The PDK used here is ASAP7 with modified .lib files: the timing, capacitance and power values were changed, while the .lef, .gds and wire RC files are unchanged. All results below are for the modified .lib, and differ from what the original PDK gives.

===== config.mk =====
export PLATFORM = asap7
export DESIGN_NAME = rat_intr_ctrl_flat
export DESIGN_NICKNAME = d
export VERILOG_FILES = /design/src/rtl/rat_intr_ctrl_pkg.sv /design/src/rtl/rat_intr_ctrl_if.sv /design/src/rtl/rat_prio_enc.sv /design/src/rtl/rat_intr_ctrl.sv /design/src/flat_wrapper.sv
export SDC_FILE = /design/constraint.sdc
export NUM_CORES = 1
export LEC_CHECK = 0
export BUFFER_PORTS_ARGS = -buffer_cell BUFx2_ASAP7_75t_R
export CAP_MARGIN = 20
export CORE_MARGIN = 3
export CORE_UTILIZATION = 45
export CORNER = TC
export CTS_CLUSTER_SIZE = 24
export DETAILED_ROUTE_END_ITERATION = 7
export PLACE_DENSITY = 0.7
export REMOVE_ABC_BUFFERS = 1
export SKIP_LAST_GASP = 1
export SYNTH_ARGS = -nofsm -noshare
export SYNTH_HDL_FRONTEND = slang
export SYNTH_SLANG_ARGS = --single-unit
export TC_NLDM_LIB_FILES = /design/modified/asap7sc7p5t_AO_RVT_TT_nldm_211120.lib /design/modified/asap7sc7p5t_INVBUF_RVT_TT_nldm_220122.lib /design/modified/asap7sc7p5t_OA_RVT_TT_nldm_211120.lib /design/modified/asap7sc7p5t_SIMPLE_RVT_TT_nldm_211120.lib /design/modified/asap7sc7p5t_SEQ_RVT_TT_nldm_220123.lib

===== constraint.sdc =====
# times in ps, capacitances in fF
create_clock -name clk -period 170 [get_ports clk]
set_input_delay 17 -clock clk [delete_from_list [all_inputs] [get_ports clk]]
set_output_delay 17 -clock clk [all_outputs]
set_load 5 [all_outputs]

===== src/rtl/rat_intr_ctrl_pkg.sv =====
// Shared types and defaults for the RAT MCU interrupt controller.
package rat_intr_pkg;
  typedef enum logic [1:0] {IDLE, REQ, SVC} intr_state_t;
  localparam int N_SRC_DEF = 8;
endpackage


===== src/rtl/rat_intr_ctrl_if.sv =====
// Interrupt controller bus: CPU/peripheral side (master) and controller side (slave).
interface rat_intr_ctrl_if #(
  parameter int N_SRC = 8,
  parameter int VEC_W = $clog2(N_SRC)
);
  logic [N_SRC-1:0] IRQ;
  logic             I_EN;
  logic             INT_ACK;
  logic             RETI;
  logic             MASK_WE;
  logic [N_SRC-1:0] MASK_DIN;
  logic             INTV;
  logic [VEC_W-1:0] VEC_ID;
  logic [N_SRC-1:0] PEND;
  logic [N_SRC-1:0] MASK;
  logic             IN_SVC;
  logic             SPUR_ACK;

  modport master (
    output IRQ, I_EN, INT_ACK, RETI, MASK_WE, MASK_DIN,
    input  INTV, VEC_ID, PEND, MASK, IN_SVC, SPUR_ACK
  );
  modport slave (
    input  IRQ, I_EN, INT_ACK, RETI, MASK_WE, MASK_DIN,
    output INTV, VEC_ID, PEND, MASK, IN_SVC, SPUR_ACK
  );
endinterface


===== src/rtl/rat_prio_enc.sv =====
// Fixed-priority encoder: lowest set index wins.
module rat_prio_enc #(
  parameter int N_SRC = 8,
  parameter int VEC_W = $clog2(N_SRC)
) (
  input  logic [N_SRC-1:0] req,
  output logic [VEC_W-1:0] idx,
  output logic             vld
);
  always_comb begin
    idx = '0;
    vld = 1'b0;
    // Scan high to low so the last hit (lowest index) sticks.
    for (int i = N_SRC - 1; i >= 0; i--) begin
      if (req[i]) begin
        idx = VEC_W'(i);
        vld = 1'b1;
      end
    end
  end
endmodule


===== src/rtl/rat_intr_ctrl.sv =====
// Multi-source interrupt controller: edge latch, mask, priority select,
// and a non-nesting IDLE/REQ/SVC handshake with the control unit.
module rat_intr_ctrl
  import rat_intr_pkg::*;
#(
  parameter int N_SRC = N_SRC_DEF,
  parameter int VEC_W = $clog2(N_SRC)
) (
  input logic           clk,
  input logic           RESET,
  rat_intr_ctrl_if.slave bus
);
  logic [N_SRC-1:0] irq_q, pend, mask, rise, eligible, ack_clr;
  logic [VEC_W-1:0] vec_id, winner;
  logic             win_vld, intv, in_svc, spur;
  intr_state_t      state;

  assign rise     = bus.IRQ & ~irq_q;
  assign eligible = pend & mask;
  assign ack_clr  = (state == REQ && bus.INT_ACK) ? (N_SRC'(1) << vec_id) : '0;

  rat_prio_enc #(.N_SRC(N_SRC), .VEC_W(VEC_W)) u_prio (
    .req (eligible),
    .idx (winner),
    .vld (win_vld)
  );

  // A new edge on the bit being acknowledged wins over the clear.
  always_ff @(posedge clk or posedge RESET) begin
    if (RESET) begin
      irq_q <= '0;
      pend  <= '0;
      mask  <= '0;
    end else begin
      irq_q <= bus.IRQ;
      pend  <= (pend & ~ack_clr) | rise;
      if (bus.MASK_WE) mask <= bus.MASK_DIN;
    end
  end

  always_ff @(posedge clk or posedge RESET) begin
    if (RESET) begin
      state  <= IDLE;
      vec_id <= '0;
      intv   <= 1'b0;
      in_svc <= 1'b0;
      spur   <= 1'b0;
    end else begin
      if (bus.INT_ACK && state != REQ) spur <= 1'b1;
      unique case (state)
        IDLE: if (win_vld && bus.I_EN) begin
          state  <= REQ;
          vec_id <= winner;
          intv   <= 1'b1;
        end
        REQ: begin
          if (bus.INT_ACK) begin
            state  <= SVC;
            intv   <= 1'b0;
            in_svc <= 1'b1;
          end else if (!bus.I_EN || (bus.MASK_WE && !bus.MASK_DIN[vec_id])) begin
            // Withdrawn request: pending bit stays for a later retry.
            state <= IDLE;
            intv  <= 1'b0;
          end
        end
        SVC: if (bus.RETI) begin
          state  <= IDLE;
          in_svc <= 1'b0;
        end
        default: state <= IDLE;
      endcase
    end
  end

  assign bus.INTV     = intv;
  assign bus.VEC_ID   = vec_id;
  assign bus.PEND     = pend;
  assign bus.MASK     = mask;
  assign bus.IN_SVC   = in_svc;
  assign bus.SPUR_ACK = spur;
endmodule


===== src/flat_wrapper.sv =====
// flat-port wrapper written by rule: the top's interface ports become plain ports
module rat_intr_ctrl_flat import rat_intr_pkg::*;
#(
  parameter int N_SRC = N_SRC_DEF,
  parameter int VEC_W = $clog2(N_SRC)
)
  (clk, RESET, bus_IRQ, bus_I_EN, bus_INT_ACK, bus_RETI, bus_MASK_WE, bus_MASK_DIN, bus_INTV, bus_VEC_ID, bus_PEND, bus_MASK, bus_IN_SVC, bus_SPUR_ACK);
  rat_intr_ctrl_if #(.N_SRC(N_SRC), .VEC_W(VEC_W)) bus_i ();
  input logic clk;
  input logic RESET;
  input wire logic [$bits(bus_i.IRQ)-1:0] bus_IRQ;
  input wire logic [$bits(bus_i.I_EN)-1:0] bus_I_EN;
  input wire logic [$bits(bus_i.INT_ACK)-1:0] bus_INT_ACK;
  input wire logic [$bits(bus_i.RETI)-1:0] bus_RETI;
  input wire logic [$bits(bus_i.MASK_WE)-1:0] bus_MASK_WE;
  input wire logic [$bits(bus_i.MASK_DIN)-1:0] bus_MASK_DIN;
  output wire logic [$bits(bus_i.INTV)-1:0] bus_INTV;
  output wire logic [$bits(bus_i.VEC_ID)-1:0] bus_VEC_ID;
  output wire logic [$bits(bus_i.PEND)-1:0] bus_PEND;
  output wire logic [$bits(bus_i.MASK)-1:0] bus_MASK;
  output wire logic [$bits(bus_i.IN_SVC)-1:0] bus_IN_SVC;
  output wire logic [$bits(bus_i.SPUR_ACK)-1:0] bus_SPUR_ACK;
  assign bus_i.IRQ = bus_IRQ;
  assign bus_i.I_EN = bus_I_EN;
  assign bus_i.INT_ACK = bus_INT_ACK;
  assign bus_i.RETI = bus_RETI;
  assign bus_i.MASK_WE = bus_MASK_WE;
  assign bus_i.MASK_DIN = bus_MASK_DIN;
  assign bus_INTV = bus_i.INTV;
  assign bus_VEC_ID = bus_i.VEC_ID;
  assign bus_PEND = bus_i.PEND;
  assign bus_MASK = bus_i.MASK;
  assign bus_IN_SVC = bus_i.IN_SVC;
  assign bus_SPUR_ACK = bus_i.SPUR_ACK;
  rat_intr_ctrl #(.N_SRC(N_SRC), .VEC_W(VEC_W)) u_core (.clk(clk), .RESET(RESET), .bus(bus_i));
endmodule

===== asap7_excerpts/config.mk =====
# Excerpt of asap7/config.mk
# The design's config.mk overrides what is set with ?=.
export DONT_USE_CELLS          = *x1p*_ASAP7* *xp*_ASAP7*
export DONT_USE_CELLS          += SDF* ICG*
export IO_PLACER_H             ?= M4
export IO_PLACER_V             ?= M5
export MIN_ROUTING_LAYER       ?= M2
export MIN_CLK_ROUTING_LAYER   ?= M4
export MAX_ROUTING_LAYER       ?= M7

===== asap7_excerpts/tech.lef =====
# Excerpt of asap7/lef/asap7_tech_1x_201209.lef
LAYER M2
  TYPE ROUTING ;
  DIRECTION HORIZONTAL ;
  WIDTH 0.018 ;
  PITCH 0.045 0.036 ;
END M2
LAYER M3
  TYPE ROUTING ;
  DIRECTION VERTICAL ;
  PITCH 0.036 ;
  WIDTH 0.018 ;
END M3
LAYER M4
  TYPE ROUTING ;
  DIRECTION HORIZONTAL ;
  PITCH 0.048 ;
  WIDTH 0.024 ;
END M4
LAYER M5
  TYPE ROUTING ;
  DIRECTION VERTICAL ;
  PITCH 0.048 ;
  WIDTH 0.024 ;
END M5
LAYER M6
  TYPE ROUTING ;
  DIRECTION HORIZONTAL ;
  PITCH 0.064 ;
  WIDTH 0.032 ;
END M6
LAYER M7
  TYPE ROUTING ;
  DIRECTION VERTICAL ;
  PITCH 0.064 ;
  WIDTH 0.032 ;
  TYPE ROUTING ;
  DIRECTION VERTICAL ;
END M7
# Excerpt of asap7/lef/asap7sc7p5t_28_R_1x_220121a.lef
SITE asap7sc7p5t
  CLASS CORE ;
  SIZE 0.054 BY 0.270 ;
END asap7sc7p5t

===== asap7_excerpts/setRC.tcl =====
# Excerpt of asap7/setRC.tcl
# kohm/um and fF/um, for estimates until the routed wires are extracted.
set_layer_rc -layer M2 -resistance 4.62311E-02 -capacitance 1.84542E-01
set_layer_rc -layer M3 -resistance 3.63251E-02 -capacitance 1.53955E-01
set_layer_rc -layer M4 -resistance 2.03083E-02 -capacitance 1.89434E-01
set_layer_rc -layer M5 -resistance 1.93005E-02 -capacitance 1.71593E-01
set_layer_rc -layer M6 -resistance 1.18619E-02 -capacitance 1.76146E-01
set_layer_rc -layer M7 -resistance 1.25311E-02 -capacitance 1.47030E-01
set_wire_rc -signal -resistance 3.23151E-02 -capacitance 1.73323E-01
set_wire_rc -clock -resistance 5.13971E-02 -capacitance 1.44549E-01

===== asap7_excerpts/modified/cells.lib =====
/* Modified .lib (not the original ASAP7 values) */
/* An excerpt, not the whole library; the values are the modified ones that the flow read. Cells:
   for some kinds of gate, the type with the most total area after synthesis of run 1. Some cells of
   the worst setup path after layout of run 1 are included. Some of that path's arcs have their
   delay table, with only the index points near the path's slews and loads. Where several tables fit
   an arc's edges, the slowest sets its delay; tables that set no delay on this path are left out.
   Further tables are examples, with their first few index points only. Units and nominal
   conditions, the same in each file, are given once. Other cells, attributes and tables are
   omitted. */
/* /design/modified/asap7sc7p5t_AO_RVT_TT_nldm_211120.lib (modified) */
library (asap7sc7p5t_AO_RVT_TT_nldm_211120) {
  delay_model : table_lookup;
  capacitive_load_unit (1,ff);
  leakage_power_unit : "1pW";
  time_unit : "1ps";
  voltage_unit : "1V";
  nom_voltage : 0.7;
  lu_table_template (delay_template_7x7_x1) {
    variable_1 : input_net_transition;
    variable_2 : total_output_net_capacitance;
  }
  cell (AO21x1_ASAP7_75t_R) {
    area : 0.08748;
    leakage_power () {
      value : 53.3865;
    }
    pin (Y) {
      direction : output;
      function : "(A1 * A2) + (B)";
      max_capacitance : 46.08;
      timing () {
        related_pin : "B";
        timing_sense : positive_unate;
        timing_type : combinational;
        when : "(!A1 * A2)";
        cell_rise (delay_template_7x7_x1) {
          index_1 ("5, 10, 20, 40");
          index_2 ("0.72, 1.44");
          values ( \
            "9.21344, 11.2802", \
            "10.3948, 12.4656", \
            "12.3836, 14.4607", \
            "15.1618, 17.2719" \
          );
        }
      }
    }
    pin (A1) {
      direction : input;
      capacitance : 0.600507;
      rise_capacitance : 0.600507;
      fall_capacitance : 0.591277;
    }
    pin (A2) {
      direction : input;
      capacitance : 0.615622;
      rise_capacitance : 0.615622;
      fall_capacitance : 0.615179;
    }
    pin (B) {
      direction : input;
      capacitance : 0.616396;
      rise_capacitance : 0.609671;
      fall_capacitance : 0.616396;
    }
  }
}
/* /design/modified/asap7sc7p5t_INVBUF_RVT_TT_nldm_220122.lib (modified) */
library (asap7sc7p5t_INVBUF_RVT_TT_nldm_211120) {
  lu_table_template (delay_template_7x7_x1) {
    variable_1 : input_net_transition;
    variable_2 : total_output_net_capacitance;
  }
  power_lut_template (power_template_7x7_x1) {
    variable_1 : input_transition_time;
    variable_2 : total_output_net_capacitance;
  }
  cell (BUFx2_ASAP7_75t_R) {
    area : 0.0729;
    leakage_power () {
      value : 68.213;
    }
    pin (Y) {
      direction : output;
      function : "A";
      max_capacitance : 92.16;
      timing () {
        related_pin : "A";
        timing_sense : positive_unate;
        timing_type : combinational;
        cell_rise (delay_template_7x7_x1) {
          index_1 ("5, 10");
          index_2 ("1.44, 2.88");
          values ( \
            "10.4549, 12.5018", \
            "11.5523, 13.5562" \
          );
        }
      }
    }
    pin (A) {
      direction : input;
      capacitance : 0.571679;
      rise_capacitance : 0.571679;
      fall_capacitance : 0.571626;
    }
  }
  cell (INVx1_ASAP7_75t_R) {
    area : 0.04374;
    leakage_power () {
      value : 27.6258;
    }
    pin (Y) {
      direction : output;
      function : "!A";
      max_capacitance : 46.08;
      timing () {
        related_pin : "A";
        timing_sense : negative_unate;
        timing_type : combinational;
        cell_rise (delay_template_7x7_x1) {
          index_1 ("5, 10, 20");
          index_2 ("0.72, 1.44, 2.88");
          values ( \
            "4.97315, 7.0857, 11.2144", \
            "6.26354, 8.36345, 12.4653", \
            "8.3471, 10.9934, 15.2385" \
          );
        }
      }
      internal_power () {
        related_pin : "A";
        rise_power (power_template_7x7_x1) {
          index_1 ("5, 10");
          index_2 ("0.72, 1.44");
          values ( \
            "0.113066, 0.116024", \
            "0.1081, 0.110891" \
          );
        }
      }
    }
    pin (A) {
      direction : input;
      capacitance : 0.489743;
      rise_capacitance : 0.489743;
      fall_capacitance : 0.489521;
    }
  }
}
/* /design/modified/asap7sc7p5t_OA_RVT_TT_nldm_211120.lib (modified) */
library (asap7sc7p5t_OA_RVT_TT_nldm_211120) {
  lu_table_template (delay_template_7x7_x1) {
    variable_1 : input_net_transition;
    variable_2 : total_output_net_capacitance;
  }
  power_lut_template (power_template_7x7_x1) {
    variable_1 : input_transition_time;
    variable_2 : total_output_net_capacitance;
  }
  cell (OA21x2_ASAP7_75t_R) {
    area : 0.10206;
    leakage_power () {
      value : 80.0199;
    }
    pin (Y) {
      direction : output;
      function : "(A1 * B) + (A2 * B)";
      max_capacitance : 92.16;
      timing () {
        related_pin : "A1";
        timing_sense : positive_unate;
        timing_type : combinational;
        cell_rise (delay_template_7x7_x1) {
          index_1 ("5, 10");
          index_2 ("1.44, 2.88");
          values ( \
            "12.6209, 14.8276", \
            "13.531, 15.7361" \
          );
        }
      }
      internal_power () {
        related_pin : "B";
        when : "(!A1 * A2)";
        rise_power (power_template_7x7_x1) {
          index_1 ("5, 10, 20");
          index_2 ("1.44, 2.88");
          values ( \
            "0.139022, 0.14574", \
            "0.136058, 0.142574", \
            "0.132709, 0.135725" \
          );
        }
      }
    }
    pin (A1) {
      direction : input;
      capacitance : 0.482575;
      rise_capacitance : 0.476016;
      fall_capacitance : 0.482575;
    }
    pin (A2) {
      direction : input;
      capacitance : 0.508855;
      rise_capacitance : 0.508014;
      fall_capacitance : 0.508855;
    }
    pin (B) {
      direction : input;
      capacitance : 0.498209;
      rise_capacitance : 0.498209;
      fall_capacitance : 0.491647;
    }
  }
}
/* /design/modified/asap7sc7p5t_SIMPLE_RVT_TT_nldm_211120.lib (modified) */
library (asap7sc7p5t_SIMPLE_RVT_TT_nldm_211120) {
  lu_table_template (delay_template_7x7_x1) {
    variable_1 : input_net_transition;
    variable_2 : total_output_net_capacitance;
  }
  cell (AND2x2_ASAP7_75t_R) {
    area : 0.08748;
    leakage_power () {
      value : 71.8973;
    }
    pin (Y) {
      direction : output;
      function : "(A * B)";
      max_capacitance : 92.16;
    }
    pin (A) {
      direction : input;
      capacitance : 0.517159;
      rise_capacitance : 0.517159;
      fall_capacitance : 0.50301;
    }
    pin (B) {
      direction : input;
      capacitance : 0.563165;
      rise_capacitance : 0.562847;
      fall_capacitance : 0.563165;
    }
  }
  cell (AND3x2_ASAP7_75t_R) {
    area : 0.10206;
    pin (Y) {
      direction : output;
      function : "(A * B * C)";
      max_capacitance : 92.16;
      timing () {
        related_pin : "B";
        timing_sense : positive_unate;
        timing_type : combinational;
        cell_fall (delay_template_7x7_x1) {
          index_1 ("10, 20, 40");
          index_2 ("5.76, 11.52");
          values ( \
            "18.7538, 25.4718", \
            "21.329, 27.9532", \
            "25.7409, 32.47" \
          );
        }
      }
    }
    pin (A) {
      direction : input;
      capacitance : 0.63179;
      rise_capacitance : 0.630408;
      fall_capacitance : 0.63179;
    }
    pin (B) {
      direction : input;
      capacitance : 0.589361;
      rise_capacitance : 0.589361;
      fall_capacitance : 0.577125;
    }
    pin (C) {
      direction : input;
      capacitance : 0.625002;
      rise_capacitance : 0.625002;
      fall_capacitance : 0.611897;
    }
  }
  cell (NAND2x1_ASAP7_75t_R) {
    area : 0.08748;
    leakage_power () {
      value : 67.5143;
    }
    pin (Y) {
      direction : output;
      function : "(!A) + (!B)";
      max_capacitance : 46.08;
      timing () {
        related_pin : "A";
        timing_sense : negative_unate;
        timing_type : combinational;
        cell_rise (delay_template_7x7_x1) {
          index_1 ("5, 10, 20");
          index_2 ("0.72, 1.44, 2.88");
          values ( \
            "7.26397, 9.33891, 13.386", \
            "8.46475, 10.6078, 14.6413", \
            "11.0255, 13.1281, 17.2117" \
          );
        }
      }
    }
    pin (A) {
      direction : input;
      capacitance : 1.15851;
      rise_capacitance : 1.15851;
      fall_capacitance : 1.11615;
    }
    pin (B) {
      direction : input;
      capacitance : 1.15869;
      rise_capacitance : 1.15695;
      fall_capacitance : 1.15869;
    }
  }
  cell (NOR2x1_ASAP7_75t_R) {
    area : 0.08748;
    leakage_power () {
      value : 50.8789;
    }
    pin (Y) {
      direction : output;
      function : "(!A * !B)";
      max_capacitance : 46.08;
      timing () {
        related_pin : "A";
        timing_sense : negative_unate;
        timing_type : combinational;
        cell_fall (delay_template_7x7_x1) {
          index_1 ("20, 40");
          index_2 ("0.72, 1.44, 2.88, 5.76");
          values ( \
            "12.1583, 14.6199, 18.9545, 27.2906", \
            "16.1172, 19.571, 24.9779, 33.6283" \
          );
        }
      }
      timing () {
        related_pin : "B";
        timing_sense : negative_unate;
        timing_type : combinational;
        cell_rise (delay_template_7x7_x1) {
          index_1 ("5, 10, 20");
          index_2 ("0.72, 1.44, 2.88");
          values ( \
            "7.31574, 9.93498, 15.0123", \
            "8.64497, 11.3292, 16.3514", \
            "10.9273, 14.0844, 19.2445" \
          );
        }
      }
    }
    pin (A) {
      direction : input;
      capacitance : 1.05143;
      rise_capacitance : 1.01193;
      fall_capacitance : 1.05143;
    }
    pin (B) {
      direction : input;
      capacitance : 1.06804;
      rise_capacitance : 1.06804;
      fall_capacitance : 1.06545;
    }
  }
  cell (OR3x1_ASAP7_75t_R) {
    area : 0.08748;
    leakage_power () {
      value : 45.4418;
    }
    pin (Y) {
      direction : output;
      function : "(A) + (B) + (C)";
      max_capacitance : 46.08;
    }
    pin (A) {
      direction : input;
      capacitance : 0.461377;
      rise_capacitance : 0.461377;
      fall_capacitance : 0.459741;
    }
    pin (B) {
      direction : input;
      capacitance : 0.431388;
      rise_capacitance : 0.42256;
      fall_capacitance : 0.431388;
    }
    pin (C) {
      direction : input;
      capacitance : 0.431611;
      rise_capacitance : 0.421959;
      fall_capacitance : 0.431611;
    }
  }
  cell (OR5x1_ASAP7_75t_R) {
    area : 0.11664;
    pin (Y) {
      direction : output;
      function : "(A) + (B) + (C) + (D) + (E)";
      max_capacitance : 46.08;
      timing () {
        related_pin : "B";
        timing_sense : positive_unate;
        timing_type : combinational;
        cell_fall (delay_template_7x7_x1) {
          index_1 ("20, 40, 80");
          index_2 ("0.72, 1.44, 2.88");
          values ( \
            "36.5125, 40.3326, 46.4208", \
            "40.1993, 43.9662, 50.0493", \
            "46.6915, 50.622, 56.9351" \
          );
        }
      }
    }
    pin (A) {
      direction : input;
      capacitance : 0.402996;
      rise_capacitance : 0.402996;
      fall_capacitance : 0.401932;
    }
    pin (B) {
      direction : input;
      capacitance : 0.36634;
      rise_capacitance : 0.357362;
      fall_capacitance : 0.36634;
    }
    pin (C) {
      direction : input;
      capacitance : 0.365045;
      rise_capacitance : 0.355809;
      fall_capacitance : 0.365045;
    }
    pin (D) {
      direction : input;
      capacitance : 0.365536;
      rise_capacitance : 0.356492;
      fall_capacitance : 0.365536;
    }
    pin (E) {
      direction : input;
      capacitance : 0.394636;
      rise_capacitance : 0.384937;
      fall_capacitance : 0.394636;
    }
  }
  cell (TIEHIx1_ASAP7_75t_R) {
    area : 0.04374;
    leakage_power () {
      value : 0.438416;
    }
    pin (H) {
      direction : output;
      function : "1";
    }
  }
}
/* /design/modified/asap7sc7p5t_SEQ_RVT_TT_nldm_220123.lib (modified) */
library (asap7sc7p5t_SEQ_RVT_TT_nldm_220123) {
  lu_table_template (delay_template_7x7) {
    variable_1 : input_net_transition;
    variable_2 : total_output_net_capacitance;
  }
  power_lut_template (passive_power_template_7x1) {
    variable_1 : input_transition_time;
  }
  cell (DFFASRHQNx1_ASAP7_75t_R) {
    area : 0.37908;
    leakage_power () {
      value : 161.591;
    }
    pin (QN) {
      direction : output;
      function : "IQN";
      max_capacitance : 46.08;
      timing () {
        related_pin : "CLK";
        timing_sense : non_unate;
        timing_type : rising_edge;
        cell_rise (delay_template_7x7) {
          index_1 ("10, 20");
          index_2 ("1.44, 2.88");
          values ( \
            "41.3189, 47.3786", \
            "43.7135, 49.7667" \
          );
        }
      }
    }
    pin (CLK) {
      direction : input;
      capacitance : 0.518447;
      rise_capacitance : 0.518447;
      fall_capacitance : 0.516428;
      internal_power () {
        when : "(!D * !RESETN * !SETN * !QN)";
        rise_power (passive_power_template_7x1) {
          index_1 ("5, 10");
          values ( \
            "0.275024, 0.272031" \
          );
        }
      }
    }
    pin (D) {
      direction : input;
      capacitance : 0.62908;
      rise_capacitance : 0.62908;
      fall_capacitance : 0.625806;
    }
    pin (RESETN) {
      direction : input;
      capacitance : 0.828565;
      rise_capacitance : 0.828565;
      fall_capacitance : 0.825803;
    }
    pin (SETN) {
      direction : input;
      capacitance : 1.20898;
      rise_capacitance : 1.20651;
      fall_capacitance : 1.20898;
    }
    ff (IQN,IQNN) {
      clear : "!SETN";
      clocked_on : "CLK";
      next_state : "!D";
      preset : "!RESETN";
    }
  }
}

(results with the modified .lib)
==> Use of the excerpt's cells after synthesis of run 1 <==
{ "synth_cell_usage": {"columns": ["cell_type", "count", "area_um2"], "rows": [
  ["DFFASRHQNx1", 32, 12.131],
  ["OA21x2", 13, 1.327],
  ["INVx1", 29, 1.268],
  ["AO21x1", 12, 1.050],
  ["NAND2x1", 11, 0.962],
  ["NOR2x1", 7, 0.612],
  ["OR3x1", 6, 0.525],
  ["AND2x2", 4, 0.350],
  ["OR5x1", 3, 0.350],
  ["BUFx2", 2, 0.146],
  ["AND3x2", 1, 0.102],
  ["TIEHIx1", 1, 0.044],
  ["other types (13)", 29, 3.805],
  ["all cells", 150, 22.672]
]} }

==> Cell delays on the worst setup path of the routed design of run 1 <==
Loads are pin plus wire capacitance. Wire resistance can move a delay away from a plain table lookup.
{ "layout_launch": {"kind": "register -> register", "launch_clock_arrival_ps": 30.0} }
{ "layout_path_arcs": {"columns": ["cell_type", "arc", "edge_in_out", "wire_delay_in_ps", "input_slew_ps", "fanout", "load_cap_fF", "cell_delay_ps"], "rows": [
  ["DFFASRHQNx1", "CLK -> QN", "rise -> rise", 0.0, 18.7, 3, 2.74, 48.7],
  ["NOR2x1", "A -> Y", "rise -> fall", 0.3, 27.4, 4, 2.34, 19.4],
  ["OR5x1", "B -> Y", "fall -> fall", 0.1, 21.8, 1, 0.98, 38.2],
  ["AND3x2", "B -> Y", "fall -> fall", 0.1, 15.0, 7, 5.95, 20.0],
  ["NOR2x1", "B -> Y", "fall -> rise", 0.6, 17.5, 1, 0.69, 10.2],
  ["AO21x1", "B -> Y", "rise -> rise", 0.0, 11.7, 1, 0.68, 10.6]
]} }
{ "layout_capture": {"t_arrival_ps": 178.4, "t_required_ps": 188.4, "slack_ps": 10.1} }

(results with the modified .lib)
==> qor.txt, run 1 <==
Crit end category -> flip-flop
Sequential area share after synthesis -> 53.5%
Final min period -> 160 ps
Initial DRC count -> 27
Hold Path Stages -> 2
DP Worst Slack -> 17.1 ps
Mapped Area -> 22.7 µm²
Layout cell share with drive strength beyond 1 -> 40.4%
I/O pin cnt -> 44
Design area -> 31.3 µm²
Fin Clk Skew -> 2.58 ps
Slowest cell on the critical path -> DFFASRHQNx1
Hold_buf cts -> 23
Post-DP HPWL -> 483 µm
First-pass DRT Iterations -> 2
Setup repair bufs after CTS -> 0
Fin. Hold Viols -> 0
WL per Instance -> 1.90 µm
Max-slew headroom -> 74.6%
Hold slack -> 1.99 ps
Syn Inst Count -> 150
RR Startpoint -> u_core.bus.PEND[1]
# H-tree levels -> 2
Final Setup Violations -> 0
Clk buf depth -> 2
First-pass GRT wire length -> 917 µm
Worst Path Max Fanout -> 7
Tcrit/Tclk final -> 94.1%
Pins over their slew limit -> 0
Diode count -> 0
Post-synth ARST share -> 100%
WP data required -> 188 ps
Crit path cell chain -> NOR2x1 > OR5x1 > AND3x2 > NOR2x1 > AO21x1
Clock Pin Slew Worst Setup and Hold Paths -> 19 ps
GR Overflow Total -> 0
Setup tns final -> 0 ps
Hold Path End -> u_core.bus.SPUR_ACK
Post-cts repair resize count -> 0
Max Cap Violations -> 0
WS Path Type -> flip-flop to flip-flop
FMAX -> 6250 MHz
Status -> finished clean
Die width -> 13.1 µm
Worst Reg-to-Reg Cells -> 5
Slew @ Worst Pin -> 81.4 ps
Number of global-route vias before repair -> 1771
Synth-to-Final Area Change -> 37.9%
Lkg Pwr -> 10.8 nW
Avg Cell Area, Syn -> 0.151 µm²
Largest delay contributor family on the critical path -> simple AND/OR/NAND/NOR gates
Clk root buf -> BUFx2
Crit-path max cell delay -> 49 ps
CTS tree -> done
Sink Count -> 32
PwrDens -> 24700 nW/µm²
DRC Markers -> 0
Area post-placement -> 29.0 µm²
Initial core utilization -> 47.5%
CTS buffer count -> 5
R2r setup slk -> 10 ps
Routability cong. -> 0.507
Hold Path Class -> input port to flip-flop
Main synth FF type -> DFFASRHQNx1
Floorplan row count -> 25
RSZ-0062 raised after global routing -> false
Max VDD drop -> 5.30 mV
Largest net degree at the start of global routing -> 33
Top cell by count, worst path -> NOR2x1
Synth cell types -> 25
Vias -> 1821
Hold Startpoint -> bus_INT_ACK
CP bufs+invs -> 0
Layout Nets -> 281
Final wirelength -> 590 µm
Clock latency on the worst-skew pair -> 31 ps
Total Die Area -> 172 µm²
Fin util -> 65.5%
Routed Antenna Nets -> 0
Setup ws final -> 10.1 ps
Via density -> 5.87
Total core area -> 47.7 µm²
CP startpoint kind -> flip-flop
Ys Warns -> 1
Die Ht -> 13.1 µm
IO Port Bufs -> 43
GRT Resource Usage Total -> 4.33%
RR Endpoint -> u_core.bus.VEC_ID[1]
Post-synthesis sequential element count -> 32
Crit path DAT -> 178 ps
where the power goes:
part	internal [mW]	total [mW]	switching, mW
logic	0.142	0.358	0.216
registers	0.257	0.297	0.0399
clock network	0.0400	0.117	0.0774
sequential cells by signal, summed over array words and instances (netlist names):
| signal | flops |
|---|---|
| u_core.bus.INTV | 1 |
| u_core.bus.SPUR_ACK | 1 |
| u_core.bus.IN_SVC | 1 |
| u_core.bus.MASK | 8 |
| u_core.irq_q | 8 |
| u_core.bus.PEND | 8 |
| u_core.state | 2 |
| u_core.bus.VEC_ID | 3 |
worst register-to-register path: stages, from the launching register on:
cell,delay (ps)
DFFASRHQNx1,49
NOR2x1,20
OR5x1,38
AND3x2,20
NOR2x1,11
AO21x1,11
cell usage after synthesis (all sizes together) (2+ instances only):
master	count	area share, %
OA222	2	1.5
BUF	3	1.3
INV	30	6.0
AND2	4	1.5
OR3	6	2.3
AOI221	3	2.7
AND3	2	0.84
OA21	13	5.9
OR2	4	1.5
OR5	3	1.5
OAI22	3	1.9
AO21	12	4.6
NAND2	11	4.2
DFFASRHQN	32	54
AOI21	5	2.6
NOR2	7	2.7
AO22	4	2.3
AOI22	2	1.3
cell type report:
| class | instances | area (µm²) |
|---|---|---|
| fillers | 256 | 16.5 |
| flip-flops and latches | 32 | 12.1 |
| multi-input cells | 84 | 8.85 |
| repair buffers | 74 | 5.51 |
| well taps | 50 | 1.46 |
| tie cells | 32 | 1.40 |
| inverters | 30 | 1.36 |
| clock buffers | 6 | 0.481 |
| clock inverters | 2 | 0.0875 |
placed cells by master, fill, tap and decap left out:
master / synthesis / final
AND2x2: 4 / 4
AND3x1: 1 / 1
AND3x2: 1 / 1
AND4x1: 1 / 1
AO21x1: 12 / 12
AO22x1: 4 / 4
AO32x1: 1 / 1
AOI21x1: 5 / 5
AOI221x1: 3 / 3
AOI22x1: 2 / 2
BUFx2: 2 / 71
BUFx3: 0 / 8
BUFx4f: 0 / 1
DFFASRHQNx1: 32 / 32
INVx1: 29 / 31
INVx4: 1 / 1
NAND2x1: 11 / 11
NOR2x1: 7 / 7
OA21x2: 13 / 13
OA222x2: 2 / 2
OAI21x1: 1 / 1
OAI22x1: 3 / 3
OR2x2: 4 / 4
OR3x1: 6 / 6
OR5x1: 3 / 3
TIEHIx1: 1 / 32
layer usage:
metal	track usage [%]	vias to the layer above	wire, µm
M1	-	689	-
M2	8.14	971	182
M3	8.25	125	278
M4	3.09	36	95
M5	1.80	0	33
M6	0	0	0
M7	0	-	0
cell families after synthesis:
logic type | share of synthesized area [%]
compound gates | 23.9
simple gates | 15.2
other cells | 0.193
buf+inv | 7.27
flops | 53.5
stage by stage:
stage	std cells	power [mW]
4_1_cts	310	0.776
3_5_place_dp	279	0.653
5_1_grt	310	0.802
6_report	310	0.773
3_3_place_gp	279	0.649
2_1_floorplan	178	0.548
worst max-delay path by stage:
stage | start | end | slack [ps] | cells after the start
final | u_core.bus.PEND[1] | u_core.bus.VEC_ID[1] | 10 | 5
after global routing | u_core.bus.PEND[1] | u_core.bus.VEC_ID[1] | 5 | 5
after CTS | u_core.bus.PEND[1] | u_core.bus.VEC_ID[1] | 13 | 5
after detailed placement | u_core.bus.PEND[1] | u_core.bus.VEC_ID[1] | 17 | 5
after global placement | u_core.bus.PEND[1] | u_core.bus.VEC_ID[0] | 20 | 5
after floorplan | u_core.bus.VEC_ID[1] | u_core.bus.INTV | 14 | 5
No activity file was read; power rests on OpenSTA's default activity.
==> run 2, diff against run 1 <==
--- a/config.mk
+++ b/config.mk
@@ -7,12 +7,14 @@
 export LEC_CHECK = 0
 export BUFFER_PORTS_ARGS = -buffer_cell BUFx2_ASAP7_75t_R
 export CAP_MARGIN = 20
+export CELL_PAD_IN_SITES_DETAIL_PLACEMENT = 0
+export CELL_PAD_IN_SITES_GLOBAL_PLACEMENT = 2
 export CORE_MARGIN = 3
-export CORE_UTILIZATION = 45
+export CORE_UTILIZATION = 35
 export CORNER = TC
 export CTS_CLUSTER_SIZE = 24
 export DETAILED_ROUTE_END_ITERATION = 7
-export PLACE_DENSITY = 0.7
+export PLACE_DENSITY_LB_ADDON = 0.1
 export REMOVE_ABC_BUFFERS = 1
 export SKIP_LAST_GASP = 1
 export SYNTH_ARGS = -nofsm -noshare
(results with the modified .lib)
==> run 2 against run 1 <==
- clock-buffer cell count up 1
- worst hold slack better by 1.5 ps
- combinational power down 1%
- critical endpoint unchanged
- power up 0.65%
- final area up 0.89%
- clock skew up 0.30 ps
- sequential share of layout area down 0.34 points
- cell count up 1.9%
- worst setup slack worse by 3.3 ps
- flip-flop and latch count unchanged
- utilization down 13 points
- maximum frequency down 2.0%
==> qor.txt, run 2 (synthesized netlist as in run 1, its figures left out) <==
RR Startpoint -> u_core.bus.MASK[1] (was u_core.bus.PEND[1])
Clk buf depth -> 2 (unchanged)
Vias -> 1754 (was 1821)
PwrDens -> 24600 nW/µm² (was 24700 nW/µm²)
GR Overflow Total -> 0 (unchanged)
WL per Instance -> 1.90 µm (about the same)
Crit end category -> flip-flop (unchanged)
CTS buffer count -> 5 (unchanged)
Slew @ Worst Pin -> 79.3 ps (was 81.4 ps)
Post-cts repair resize count -> 0 (unchanged)
Routability cong. -> 0.549 (was 0.507)
CTS tree -> done (unchanged)
RR Endpoint -> u_core.bus.VEC_ID[1] (unchanged)
Pins over their slew limit -> 0 (unchanged)
Max-slew headroom -> 75.2% (was 74.6%)
Crit path DAT -> 181 ps (was 178 ps)
Non-filler cells, final -> 316 (was 310)
Synth-to-Final Area Change -> 39.2% (was 37.9%)
Total power -> 778 µW (was 773 µW)
Clock Pin Slew Worst Setup and Hold Paths -> 19 ps (about the same)
Lkg Pwr -> 10.9 nW (was 10.8 nW)
WP data required -> 188 ps (about the same)
First-pass GRT wire length -> 920 µm (was 917 µm)
Layout Nets -> 282 (was 281)
Tcrit/Tclk final -> 96.0% (was 94.1%)
Sink Count -> 32 (unchanged)
Final min period -> 163 ps (was 160 ps)
DRC Markers -> 0 (unchanged)
I/O pin cnt -> 44 (unchanged)
Max Cap Violations -> 0 (unchanged)
Die Ht -> 14.0 µm (was 13.1 µm)
Initial DRC count -> 24 (was 27)
Setup ws final -> 6.77 ps (was 10.1 ps)
Commonest non-fill, non-tap cell in the layout -> BUFx2 (unchanged)
Via density -> 5.55 (was 5.87)
Clk root buf -> BUFx2 (unchanged)
M3 routed WL -> 276 µm (was 278 µm)
Max VDD drop -> 4.10 mV (was 5.30 mV)
FMAX -> 6130 MHz (was 6250 MHz)
Most frequent cells in the layout -> BUFx2 (72), DFFASRHQNx1 (32), TIEHIx1 (32) (was BUFx2 (71), DFFASRHQNx1 (32), TIEHIx1 (32))
Worst Reg-to-Reg Cells -> 5 (unchanged)
# H-tree levels -> 2 (unchanged)
Clock latency on the worst-skew pair -> 31 ps (about the same)
DP Worst Slack -> 14.3 ps (was 17.1 ps)
RSZ-0062 raised after global routing -> false (unchanged)
Final Setup Violations -> 0 (unchanged)
Setup repair bufs after CTS -> 0 (unchanged)
Total Die Area -> 197 µm² (was 172 µm²)
Number of global-route vias before repair -> 1776 (was 1771)
Largest net degree at the start of global routing -> 33 (unchanged)
Final wirelength -> 601 µm (was 590 µm)
Floorplan row count -> 28 (was 25)
Hold slack -> 3.51 ps (was 1.99 ps)
Status -> finished clean (unchanged)
R2r setup slk -> 7 ps (was 10 ps)
Fin Clk Skew -> 2.88 ps (was 2.58 ps)
WS Path Type -> flip-flop to flip-flop (unchanged)
IO Port Bufs -> 43 (unchanged)
Total core area -> 60.4 µm² (was 47.7 µm²)
Die width -> 14.0 µm (was 13.1 µm)
Fin. Hold Viols -> 0 (unchanged)
Setup tns final -> 0 ps (unchanged)
GRT Resource Usage Total -> 3.75% (was 4.33%)
Diode count -> 0 (unchanged)
Initial core utilization -> 37.5% (was 47.5%)
DRT M2 WL -> 208 µm (was 182 µm)
Layout cell share with drive strength beyond 1 -> 41.2% (was 40.4%)
First-pass DRT Iterations -> 4 (was 2)
Placed cell count -> 285 (was 279)
Routed Antenna Nets -> 0 (unchanged)
Hold_buf cts -> 23 (unchanged)
Worst Path Max Fanout -> 7 (unchanged)
Hold Path Class -> input port to async pin (was input port to flip-flop)
CP startpoint kind -> flip-flop (unchanged)
Post-DP HPWL -> 495 µm (was 483 µm)
M4 wire length -> 78 µm (was 95 µm)
run 2: how the worst max path moves through the flow:
stage | startpoint | to | slack, ps
floorplan | u_core.bus.VEC_ID[1] | u_core.bus.INTV | 14
global placement | u_core.bus.MASK[1] | u_core.bus.VEC_ID[1] | 14
detailed placement | u_core.bus.MASK[1] | u_core.bus.VEC_ID[1] | 14
CTS | u_core.bus.MASK[1] | u_core.bus.VEC_ID[1] | 11
global route | u_core.bus.MASK[1] | u_core.bus.VEC_ID[1] | 2
finish | u_core.bus.MASK[1] | u_core.bus.VEC_ID[1] | 7
run 2: metal layers:
metal  GRT usage [%]  part of all wire (%)
M2              7.12                    35
M3              7.06                    46
M4              2.76                    13
M5              1.51                   6.2
M6                 0                     0
M7                 0                     0
run 2: final cells by class:
type	count	area [µm²]
Sequential cell	32	12.1
Tap cell	56	1.63
Timing Repair Buffer	75	5.58
Inverter	30	1.36
Fill cell	364	28.9
Multi-Input combinational cell	84	8.85
Clock buffer	7	0.598
Tie cell	32	1.40
run 2: power by group:
group | internal, mW | switching [mW]
registers | 0.257 | 0.0417
logic | 0.143 | 0.210
clock network | 0.0480 | 0.0784
total | 0.447 | 0.330
run 2: metrics by stage:
step | cell area [µm²] | utilization [%]
final | 31.6 | 52.2
after global routing | 31.6 | 52.2
after CTS | 31.5 | 52.1
after detailed placement | 29.2 | 48.3
after global placement | 29.2 | 48.3
after floorplan | 23.7 | -
run 2: critical path: stages, from the launching register on:
cell,delay (ps)
DFFASRHQNx1,50
NOR2x1,18
OR5x1,37
AND3x2,20
NOR2x1,11
AO21x1,11
==> run 3, diff against run 2 <==
--- a/config.mk
+++ b/config.mk
@@ -9,13 +9,13 @@
 export CAP_MARGIN = 20
 export CELL_PAD_IN_SITES_DETAIL_PLACEMENT = 0
 export CELL_PAD_IN_SITES_GLOBAL_PLACEMENT = 2
+export CORE_ASPECT_RATIO = 0.8
 export CORE_MARGIN = 3
 export CORE_UTILIZATION = 35
 export CORNER = TC
 export CTS_CLUSTER_SIZE = 24
 export DETAILED_ROUTE_END_ITERATION = 7
 export PLACE_DENSITY_LB_ADDON = 0.1
-export REMOVE_ABC_BUFFERS = 1
 export SKIP_LAST_GASP = 1
 export SYNTH_ARGS = -nofsm -noshare
 export SYNTH_HDL_FRONTEND = slang
(results with the modified .lib)
==> run 3 against run 2 <==
- the flow now finishes with violations (hold timing)
- clock power up 40%
- clock skew up 1.6 ps
- worst hold slack worse by 4.1 ps
- cell count down 1.3%
- via count up 3.1%
- flip-flop and latch count unchanged
- non-clock buffer count up 1
- sequential share of layout area down 0.33 points
- wire length up 1.3%
- critical path depth unchanged
- first-iteration DRC count up 120%
- power up 6.9%
- critical path type unchanged
- critical endpoint unchanged
==> qor.txt, run 3 (synthesized netlist as in run 1, its figures left out) <==
Status -> finished with violations (was finished clean)
Failing checks -> hold timing
Initial DRC count -> 52 (was 24)
Slew @ Worst Pin -> 80.1 ps (was 79.3 ps)
Post-cts repair resize count -> 0 (unchanged)
WS Path Type -> flip-flop to flip-flop (unchanged)
Layout cell share with drive strength beyond 1 -> 41.2% (about the same)
I/O pin cnt -> 44 (unchanged)
Lkg Pwr -> 11.3 nW (was 10.9 nW)
Die width -> 15.0 µm (was 14.0 µm)
Diode count -> 0 (unchanged)
Clock latency on the worst-skew pair -> 32 ps (was 31 ps)
CP bufs+invs -> 0 (unchanged)
RSZ-0062 raised after global routing -> false (unchanged)
Setup repair bufs after CTS -> 0 (unchanged)
Largest net degree at the start of global routing -> 33 (unchanged)
Hold slack -> -0.643 ps (was 3.51 ps)
Via density -> 5.80 (was 5.55)
Fillers -> 359 (was 364)
Internal Pwr Total -> 493 µW (was 447 µW)
Final Setup Violations -> 0 (unchanged)
Worst Path Max Fanout -> 7 (unchanged)
Tcrit/Tclk final -> 91.8% (was 96.0%)
GR Overflow Total -> 0 (unchanged)
IO Port Bufs -> 43 (unchanged)
Crit path DAT -> 175 ps (was 181 ps)
Comb pwr share -> 42.6% (was 45.3%)
Reg power frac -> 36.0% (was 38.4%)
Non-filler cells, final -> 312 (was 316)
Floorplan row count -> 25 (was 28)
Fin. Hold Viols -> 2 (was 0)
Routed Antenna Nets -> 0 (unchanged)
M3 GRT Util -> 6.37% (was 7.06%)
Final min period -> 156 ps (was 163 ps)
GRT Resource Usage Total -> 3.73% (was 3.75%)
Top cell by count, worst path -> NOR2x1 (unchanged)
Total core area -> 60.5 µm² (was 60.4 µm²)
Routability cong. -> 0.573 (was 0.549)
Largest delay contributor family on the critical path -> simple AND/OR/NAND/NOR gates (unchanged)
Layout Nets -> 283 (was 282)
Part of the power in the clock network -> 21.3% (was 16.3%)
Crit-path max cell delay -> 47 ps (was 50 ps)
Synth-to-Final Area Change -> 40.4% (was 39.2%)
Post-DP HPWL -> 503 µm (was 495 µm)
Clock Pin Slew Worst Setup and Hold Paths -> 22 ps (was 19 ps)
M4 Track Usage GR -> 2.71% (was 2.76%)
Crit end category -> flip-flop (unchanged)
Switch Pwr -> 338 µW (was 330 µW)
First-pass DRT Iterations -> 4 (unchanged)
Setup tns final -> 0 ps (unchanged)
Initial core utilization -> 37.5% (about the same)
Switching Share -> 40.7% (was 42.5%)
CTS tree -> done (unchanged)
Vias -> 1809 (was 1754)
Crit path cell chain -> NOR2x1 > OR5x1 > AND3x2 > NOR2x1 > AO21x1 (unchanged)
Number of global-route vias before repair -> 1771 (was 1776)
First-pass GRT wire length -> 933 µm (was 920 µm)
PwrDens -> 26100 nW/µm² (was 24600 nW/µm²)
FMAX -> 6410 MHz (was 6130 MHz)
CP startpoint kind -> flip-flop (unchanged)
Sink Count -> 32 (unchanged)
WP data required -> 189 ps (was 188 ps)
Top Usage Layer GRT -> M2 (unchanged)
Max VDD drop -> 5.28 mV (was 4.10 mV)
Total Die Area -> 198 µm² (was 197 µm²)
Max Cap Violations -> 0 (unchanged)
Commonest non-fill, non-tap cell in the layout -> BUFx2 (unchanged)
WL per Instance -> 1.95 µm (was 1.90 µm)
Placed cell count -> 280 (was 285)
Die Ht -> 13.2 µm (was 14.0 µm)
GR Util M2 -> 7.80% (was 7.12%)
Max-slew headroom -> 75.0% (was 75.2%)
Hold Path Class -> input port to async pin (unchanged)
Pins over their slew limit -> 0 (unchanged)
Clk root buf -> BUFx2 (unchanged)
Clk buf depth -> 2 (unchanged)
CTS buffer count -> 5 (unchanged)
Most frequent cells in the layout -> BUFx2 (72), DFFASRHQNx1 (32), TIEHIx1 (32) (unchanged)
# H-tree levels -> 2 (unchanged)
Slowest cell on the critical path -> DFFASRHQNx1 (unchanged)
Fin Clk Skew -> 4.45 ps (was 2.88 ps)
Final wirelength -> 609 µm (was 601 µm)
DRC Markers -> 0 (unchanged)
run 3: timing repair:
action	CTS	global route
hold endpoints to repair	23	1
hold buffers	23	1
setup endpoints to repair	0	0
run 3: final timing paths:
kind	to	start	slack [ps]	cells past startpoint
worst max-delay path	u_core.bus.VEC_ID[1]	u_core.bus.PEND[1]	14	5
worst min-delay path	u_core.irq_q[6]	RESET	-0.6	3
worst max register to register	u_core.bus.VEC_ID[1]	u_core.bus.PEND[1]	14	5
worst min register to register	u_core.bus.PEND[7]	u_core.irq_q[7]	42	1
max in group asynchronous	u_core.bus.INTV	RESET	140	3
min in group clk	u_core.bus.MASK[5]	bus_MASK_WE	2	2
run 3: routing by layer:
metal | part of all wire [%] | wire [µm]
M7 | 0 | 0
M6 | 0 | 0
M5 | 5.7 | 35
M4 | 13 | 82
M3 | 42 | 256
M2 | 38 | 234
run 3: worst register-to-register path: stages (launching register included):
cell and delay [ps]:
DFFASRHQNx1 47, NOR2x1 18, OR5x1 37, AND3x2 19, NOR2x1 11, AO21x1 11
run 3: power by group through the flow:
| stage | logic, mW | clock network, mW | registers [mW] |
|---|---|---|---|
| floorplan | 0.259 | 0 | 0.301 |
| global placement | 0.350 | 0 | 0.305 |
| detailed placement | 0.351 | 0 | 0.305 |
| CTS | 0.360 | 0.181 | 0.300 |
| global route | 0.376 | 0.188 | 0.303 |
| finish | 0.354 | 0.177 | 0.299 |
run 3: final cells by class:
| class | instances | area [µm²] | share of cell area, % |
|---|---|---|---|
| Sequential cell | 32 | 12.1 | 38.1 |
| Multi-Input combinational cell | 84 | 8.85 | 27.8 |
| Timing Repair Buffer | 76 | 5.67 | 17.8 |
| Tap cell | 50 | 1.46 | 4.58 |
| Tie cell | 32 | 1.40 | 4.40 |
| Inverter | 30 | 1.36 | 4.26 |
| Clock buffer | 7 | 0.919 | 2.89 |
| Clock inverter | 1 | 0.0437 | 0.137 |
run 3: per-stage QoR:
stage	total power, mW	utilization, %	hold slack, ps	area [µm²]	setup slack [ps]
after floorplan	0.559	-	9.63	24.0	18.5
after global placement	0.654	48.1	20.0	29.1	19.9
after detailed placement	0.656	48.1	20.2	29.1	17.2
after CTS	0.841	52.5	0.576	31.8	15.0
after global routing	0.866	52.6	0.242	31.8	10.7
final	0.831	52.6	-0.643	31.8	13.9
